File: config.mk
export PLATFORM = ihp-sg13g2
export DESIGN_NAME = gf2_poly_divider
export DESIGN_NICKNAME = d
export VERILOG_FILES = /design/src/rtl/gf2_poly_divider.sv
export SDC_FILE = /design/constraint.sdc
export NUM_CORES = 2
export LEC_CHECK = 0
export BUFFER_PORTS_ARGS = -buffer_cell sg13g2_buf_4
export CAP_MARGIN = 20
export CORE_MARGIN = 17
export CORE_UTILIZATION = 30
export CTS_CLUSTER_DIAMETER = 30
export DETAILED_ROUTE_END_ITERATION = 8
export HOLD_SLACK_MARGIN = 0.1
export PLACE_DENSITY = 0.48
export SKIP_LAST_GASP = 1
export SYNTH_ARGS = -nofsm -noshare
export SYNTH_HDL_FRONTEND = slang
export SYNTH_SLANG_ARGS = --single-unit
File: constraint.sdc
create_clock -name clk -period 1.6 [get_ports clk]
set_clock_uncertainty 0.1 [all_clocks]
set_input_delay 0.08 -clock clk [delete_from_list [all_inputs] [get_ports clk]]
set_output_delay 0.08 -clock clk [all_outputs]
set_load 0.01 [all_outputs]
File: src/rtl/gf2_poly_divider.sv
// gf2_poly_divider
//   Bit-serial GF(2)[x] long divider: quotient = floor(A/d), remainder = A mod d,
//   both carry-less. One dividend bit per cycle, MSB first.
//
//   Flow: the divisor is first normalised (shifted left k times until its top
//   bit is set). A*x^k is then divided by d*x^k in DW+k steps. The remainder
//   comes out scaled by x^k and is shifted back right k times.
//
//   Parameters: DW - dividend/quotient width, SW - divisor/remainder width
//               (2 <= SW <= DW).
//   Ports:
//     clk, rst          clock, synchronous active-high reset
//     start             request, sampled only in IDLE
//     dividend, divisor operands, captured when start is accepted
//     busy              high in NORM, DIV, FIX
//     done              one-cycle result-valid pulse
//     div_by_zero       divisor was zero (held until next accepted start)
//     quotient          DW-bit quotient (held until next accepted start)
//     remainder         SW-bit remainder (held until next accepted start)
//
//   Build option: GF2DIV_REM_ONLY_EN removes the quotient shift register and
//   ties quotient to 0; remainder path, FSM and latency are unchanged.
module gf2_poly_divider #(
   parameter int DW = 448,
   parameter int SW = 224
) (
   input  logic          clk,
   input  logic          rst,
   input  logic          start,
   input  logic [DW-1:0] dividend,
   input  logic [SW-1:0] divisor,
   output logic          busy,
   output logic          done,
   output logic          div_by_zero,
   output logic [DW-1:0] quotient,
   output logic [SW-1:0] remainder
);

   localparam int KW = $clog2(SW);
   localparam int CW = $clog2(DW + SW);

   typedef enum logic [2:0] {
      S_IDLE,
      S_NORM,
      S_DIV,
      S_FIX,
      S_DONE
   } state_t;

   state_t        state_q, state_d;
   logic [DW-1:0] a_q, a_d;      // dividend, consumed from the top; zeros shift in as padding
   logic [SW-1:0] dn_q, dn_d;    // normalised divisor d*x^k
   logic [SW-1:0] r_q, r_d;      // partial remainder
   logic [KW-1:0] k_q, k_d;      // normalisation shift count
   logic [CW-1:0] cnt_q, cnt_d;  // step counter for DIV / FIX
   logic          dbz_q, dbz_d;
   logic [SW-1:0] rem_q, rem_d;
   logic          t;             // quotient bit of the current DIV step

`ifndef GF2DIV_REM_ONLY_EN
   logic [DW-1:0] q_q, q_d;
   logic [DW-1:0] quot_q, quot_d;
`endif

   always_comb begin
      state_d = state_q;
      a_d     = a_q;
      dn_d    = dn_q;
      r_d     = r_q;
      k_d     = k_q;
      cnt_d   = cnt_q;
      dbz_d   = dbz_q;
      rem_d   = rem_q;
      t       = 1'b0;
`ifndef GF2DIV_REM_ONLY_EN
      q_d     = q_q;
      quot_d  = quot_q;
`endif

      case (state_q)
         S_IDLE: begin
            if (start) begin
               a_d     = dividend;
               dn_d    = divisor;
               k_d     = '0;
               r_d     = '0;
               dbz_d   = 1'b0;
`ifndef GF2DIV_REM_ONLY_EN
               q_d     = '0;
`endif
               state_d = S_NORM;
            end
         end

         S_NORM: begin
            if (dn_q == '0) begin
               // Zero divisor: one pass through FIX (R is 0, so the shift is
               // harmless) puts done after edge 2 as for any other exit path.
               dbz_d   = 1'b1;
               cnt_d   = '0;
               state_d = S_FIX;
            end else if (!dn_q[SW-1]) begin
               dn_d = dn_q << 1;
               k_d  = k_q + KW'(1);
            end else begin
               cnt_d   = CW'(DW) + CW'(k_q) - CW'(1);
               state_d = S_DIV;
            end
         end

         S_DIV: begin
            // R always holds deg < SW-1; the bit about to move into R[SW-1]
            // decides whether the normalised divisor is subtracted this step.
            t     = r_q[SW-2];
            r_d   = {r_q[SW-2:0], a_q[DW-1]} ^ (t ? dn_q : '0);
            a_d   = a_q << 1;
`ifndef GF2DIV_REM_ONLY_EN
            q_d   = {q_q[DW-2:0], t};
`endif
            if (cnt_q == '0) begin
               if (k_q != '0) begin
                  cnt_d   = CW'(k_q) - CW'(1);
                  state_d = S_FIX;
               end else begin
                  state_d = S_DONE;
               end
            end else begin
               cnt_d = cnt_q - CW'(1);
            end
         end

         S_FIX: begin
            r_d = r_q >> 1;
            if (cnt_q == '0) state_d = S_DONE;
            else             cnt_d   = cnt_q - CW'(1);
         end

         S_DONE: state_d = S_IDLE;

         default: state_d = S_IDLE;
      endcase

      // Results become visible on the edge that enters DONE.
      if (state_d == S_DONE && state_q != S_DONE) begin
         rem_d  = dbz_d ? '0 : r_d;
`ifndef GF2DIV_REM_ONLY_EN
         quot_d = dbz_d ? '0 : q_d;
`endif
      end
   end

   always_ff @(posedge clk) begin
      if (rst) begin
         state_q <= S_IDLE;
         a_q     <= '0;
         dn_q    <= '0;
         r_q     <= '0;
         k_q     <= '0;
         cnt_q   <= '0;
         dbz_q   <= 1'b0;
         rem_q   <= '0;
`ifndef GF2DIV_REM_ONLY_EN
         q_q     <= '0;
         quot_q  <= '0;
`endif
      end else begin
         state_q <= state_d;
         a_q     <= a_d;
         dn_q    <= dn_d;
         r_q     <= r_d;
         k_q     <= k_d;
         cnt_q   <= cnt_d;
         dbz_q   <= dbz_d;
         rem_q   <= rem_d;
`ifndef GF2DIV_REM_ONLY_EN
         q_q     <= q_d;
         quot_q  <= quot_d;
`endif
      end
   end

   assign busy        = (state_q == S_NORM) || (state_q == S_DIV) || (state_q == S_FIX);
   assign done        = (state_q == S_DONE);
   assign div_by_zero = dbz_q;
   assign remainder   = rem_q;
`ifndef GF2DIV_REM_ONLY_EN
   assign quotient    = quot_q;
`else
   assign quotient    = '0;
`endif

endmodule

# [After elaboration in Yosys (flattened, before gate mapping)]
# Cells that the tools add are included.
[totals] ramBits=0 mem_bits_ro=0 latchBits=0 input_bits=675 register_bits=2038 word_cells=76 output_inout_bits=675 mem_count=0
[classes] n_mul=0 addsub=5 n_bitwise=1 n_mux=33 div=0 reduce_logical=14 n_lt_le_gt_ge=0 n_shift=0 eq_ne=12
[op_table] cell="448-bit case mux with 2 select lines" n=2
[op_table] cell="224-bit 2-to-1 mux" n=6
[op_table] cell="448-bit 2-to-1 mux" n=3
[op_table] cell="224-bit case mux with 3 select lines" n=1
[op_table] cell="224-bit case mux with 2 select lines" n=1
[op_table] cell="224-bit logical NOT" n=1
[op_table] cell="224-bit bitwise XOR" n=1
[op_table] cell="10-bit 2-to-1 mux" n=5
[op_table] cell="10-bit case mux with 3 select lines" n=1
[op_table] cell="8-bit 2-to-1 mux" n=3
[op_table] cell="10-bit by 1-bit subtractor with 10-bit output (second input constant)" n=2
[op_table] cell="3-bit 2-to-1 mux" n=6
[op_table] cell="8-bit case mux with 2 select lines" n=1
[op_table] cell="3-bit case mux with 4 select lines" n=1
[op_table] cell="9-bit by 8-bit adder with 10-bit output (first input constant)" n=1
[op_table] cell="10-bit logical NOT" n=1
[op_table] cell="3-bit != test (second input constant)" n=3
[op_table] cell="8-bit by 1-bit subtractor with 9-bit output (second input constant)" n=1
[op_table] cell="8-bit by 1-bit adder with 8-bit output (second input constant)" n=1
[op_table] cell="2-bit != test (second input constant)" n=4
[op_table] cell="4-bit AND reduction" n=2
[op_table] cell="8-bit nonzero test" n=1
[op_table] cell="3-bit by 2-bit equality test with 1-bit output (second input constant)" n=2
[op_table] cell="3-bit equality test (second input constant)" n=2
[op_table] cell="10 further kinds" n=13

# [Logic depth before layout (Yosys ltp)]
[logic_depth] depth_word=6 ltp_mapped=14 depth_no_buf=7

# [Worst setup path after synthesis]
# No wires, ideal clock.
[synth_timing] path_type="reg-to-reg" from="reg k_q[0]" to="reg quot_q[100], in the netlist quotient[100]" setup_ps=117 arrival_time_ps=1490 path_stages_with_launch=14 required_ps=1383 synth_period_minus_slack_ps=1706 n_path_buf=6 path_slack_ps=-106 path_cell_list="dfrbpq_1 -> buf_16 -> or4_1 -> buf_4 -> nor4_2 -> o21ai_1 -> nor2_2 -> and2_1 -> buf_8 -> buf_16 -> buf_16 -> buf_16 -> and2_1 -> a21o_1"
[synth_via] elab_chain_len=6
[synth_rtl] element="start: declaration" line="54" text="logic [KW-1:0] k_q, k_d;"
[synth_rtl] element="start signal: assignment" line="171" text="k_q <= k_d;"
[synth_rtl] element="8-bit nonzero test" line="121" text="if (k_q != '0) begin"
[synth_rtl] element="3-bit 2-to-1 mux" line="121"
[synth_rtl] element="3-bit 2-to-1 mux" line="120" text="if (cnt_q == '0) begin"
[synth_rtl] element="3-bit case mux with 4 select lines" line="80" text="case (state_q)"
[synth_rtl] element="3-bit equality test" line="144" text="if (state_d == S_DONE && state_q != S_DONE) begin"
[synth_rtl] element="1-bit logical AND" line="144"
[synth_rtl] element="end signal: assignment" line="177" text="quot_q <= quot_d;"
[synth_rtl] element="end: declaration" line="62" text="logic [DW-1:0] quot_q, quot_d;"
# No other way between the ends.
# A chain may end at the register's enable or synchronous reset.

# [Final worst setup path]
[layout_timing] from="reg dn_q[221]" to="reg dn_q[174]"
[layout_via] elab_chain_len=3
[layout_rtl] element="start: declaration" line="52" text="logic [SW-1:0] dn_q, dn_d;"
[layout_rtl] element="start signal: assignment" line="169" text="dn_q <= dn_d;"
[layout_rtl] element="224-bit logical NOT" line="96" text="if (dn_q == '0) begin"
[layout_rtl] element="2-bit != test (no line)"
[layout_rtl] element="4-bit AND reduction (no line)"
# No other way between the ends.

==> qor.yml <==
status: "finished with violations"
violations: "max-fanout violations, negative setup slack"
synthXorXnorAreaFrac_pct: 1.86
timing.final.crit_share_pct: 139
vdd_ir_drop_max_uv: 21000
overflow: 0
firstDrtPassIters: 7
synth_top_area_cell: "dfrbpq_1"
synth_area_mm2: 0.178
antenna_found_initial: 7
grt_setup_unrepaired: "true"
yosys.cell_count.top_type: "dfrbpq_1"
num-fill-cells: 32600
cts_tree: "built"
synth_area_per_cell_um2: 17.1
first_global_vias: 98400
internal_power_mw: 168
syn_to_final_growth_pct: 66.6
critPathMaxFanout: 8
drt_iter0_markers: 5170
crit_path_end_kind: "flop"
grt_first_pass_wirelength_mm: 780
io-pin-count: 1350
crit_required_ns: 1.91
die_h_um: 805
ys_seq_area_share_pct: 56.1
synthSimpleGateAreaFrac_pct: 15.4
grt_max_degree: 17
pre_cts_slack_ns: -0.781
synth-seq-cells: 2038
clk_latency_ns: 0.56
synthMuxAreaShare_pct: 0.0102
synth_comb_area_leader: "compound AO/OA/AOI/OAI gates"
cts_sinks: 2038
ys_warn_count: 1
cp-start-kind: "flop"
final_max_slew_viol_count: 0
setup_viol: 949
timing.reg2reg.setup_slack_ns: -0.62
synth_area_leaders: "dfrbpq_1 (56%), nand2_1 (7.4%), a21oi_1 (7.0%)"
swShare_pct: 18.1
die_x_um: 805
clockBufferDepth: 5
finish.instance_area_mm2: 0.297
final_layout_size_suffix_gt1_share_pct: 20.6
cts-root-buf: "buf_16"
wire_per_inst_um: 31.1
hold_path.class: "reg -> reg"
drc: 0
tightest_slew_ns: 0.367
vias: 94600
arrival_ns: 2.54
pwr-share-clk_pct: 57.3
hold_viol: 0
drv_fanout: 4
dieArea_mm2: 0.647
synthFlopType: "dfrbpq_1"
grt_usage_pct: 10.6
cts.clk_slew.worst_paths_ns: 0.02
synth_top_cells_by_count: "dfrbpq_1 (2038), nand2_1 (1804), a21oi_1 (1366), nor2_1 (921), a22oi_1 (895)"
synth-compound-area-share_pct: 18.1
switchingPower_mw: 37.0
ant_nets: 0
synth_cells: 10400
p_leak_nw: 21400
gp_congestion: 0.606
worstSetupPathType: "reg -> reg"
vias_per_cell: 5.37
max_freq_mhz: 450
fp.coreArea_mm2: 0.591
ys_types: 37
worst_slack_ns: -0.622
wl_mm: 548
core.rowCount: 203
io_buffer_count: 1349
nets: 17800
share_comb_of_total_power_pct: 7.6
yosysTopAreaCellShare_pct: 56.1
dp_hpwl_mm: 426
period_needed_ns: 2.22
seqPwrFrac_pct: 35.0
h-tree-depth: 7
relSlewSlack_pct: 85.4
numCtsBuffers: 887
fin_util_pct: 50.2
nWellTaps: 0
cap_violations: 0
place_area_mm2: 0.222
power.density_mw_per_mm2: 690
initial_utilization_pct: 30.1
[registers in the layout (all words and copies together), names as in the netlist]
register and cells:
a_q 448, cnt_q 10, div_by_zero 1, dn_q 224
k_q 8, q_q 448, quotient 448, r_q 224
remainder 224, state_q 3
[metrics by stage]
step / hold WS [ns] / cells / setup TNS [ns] / power (mW)
4_1_cts: 0.113 / 17600 / -366.60 / 204
6_report: 0.198 / 17600 / -254.50 / 205
2_1_floorplan: 0.0858 / 12500 / -30.06 / 79.0
5_1_grt: 0.104 / 17600 / -445.65 / 210
3_3_place_gp: 0.167 / 14800 / -364.93 / 84.2
3_5_place_dp: 0.169 / 14800 / -450.99 / 84.2
[final cells by class]
class                   count  area, um^2  share of cell area [%]
diodes                      1        5.44                 0.00183
clock buffers            1001       44000                    14.8
clock inverters           406        2550                   0.860
inverters                 235        1280                   0.432
multi-input cells        6965       63400                    21.4
flip-flops and latches   2038       99800                    33.7
tie cells                2038       14800                    4.98
repair buffers           4931       70800                    23.9
[routing by layer]
metal	GRT usage (%)	wire length (um)	up-vias
Metal4	1.10	27400	23
Metal2	24.6	276000	43400
Metal1	-	-	48900
Metal3	17.4	245000	2190
Metal5	0	107	-
[critical path: stages (launching register included)]
cell and delay [ns]:
dfrbpq_1 0.22, nor4_1 0.19, buf_2 0.20, nand4_1 0.34, nor4_2 0.19, nand4_1 0.20
a21oi_2 0.14, buf_1 0.11, buf_8 0.08, buf_2 0.08, buf_8 0.08, o21ai_1 0.06
a21oi_1 0.10
[worst paths after layout]
path | start | end | cells past startpoint
worst min register to register | a_q[354] | a_q[354] | 2
worst max-delay path | dn_q[221] | dn_q[174] | 12
worst min-delay path | a_q[354] | a_q[354] | 2
worst max register to register | dn_q[221] | dn_q[174] | 12
[cells by family after synthesis]
| logic type | after synthesis |
|---|---|
| AOI/OAI and AO/OA | 3198 |
| and+or+nand+nor | 3538 |
| buffers and inverters | 1416 |
| DFF | 2038 |
| xor gates and xnor gates | 228 |
| muxes | 1 |
| other | 1 |
[power groups by stage]
stage | sequential [mW] | combinational [mW] | clock (mW)
3_3_place_gp | 72.2 | 12.1 | 0
5_1_grt | 71.8 | 17.0 | 121
6_report | 71.7 | 15.7 | 117
2_1_floorplan | 71.9 | 7.08 | 0
3_5_place_dp | 72.2 | 12.0 | 0
4_1_cts | 71.7 | 14.5 | 118
[placed cells by master, fill, tap and decap left out, drive strengths merged, types with 454 or more instances in the layout]
cell type	n
buf	4592
tiehi	2038
dfrbpq	2038
nand2	1805
a21oi	1367
dlygate4sd3	1340
nor2	923
a22oi	895
inv	641
o21ai	468
a21o	460
and2	454
[what timing repair did]
action	4_1_cts	5_1_grt
hold endpoints to repair	1570	0
hold buffers	1340	0
resized for setup	106	386
endpoints found under the setup margin	1722	1646
setup buffers	38	51
pin swaps	98	158
cloned	0	0
Note: power is estimated with default switching activity, not from simulation.
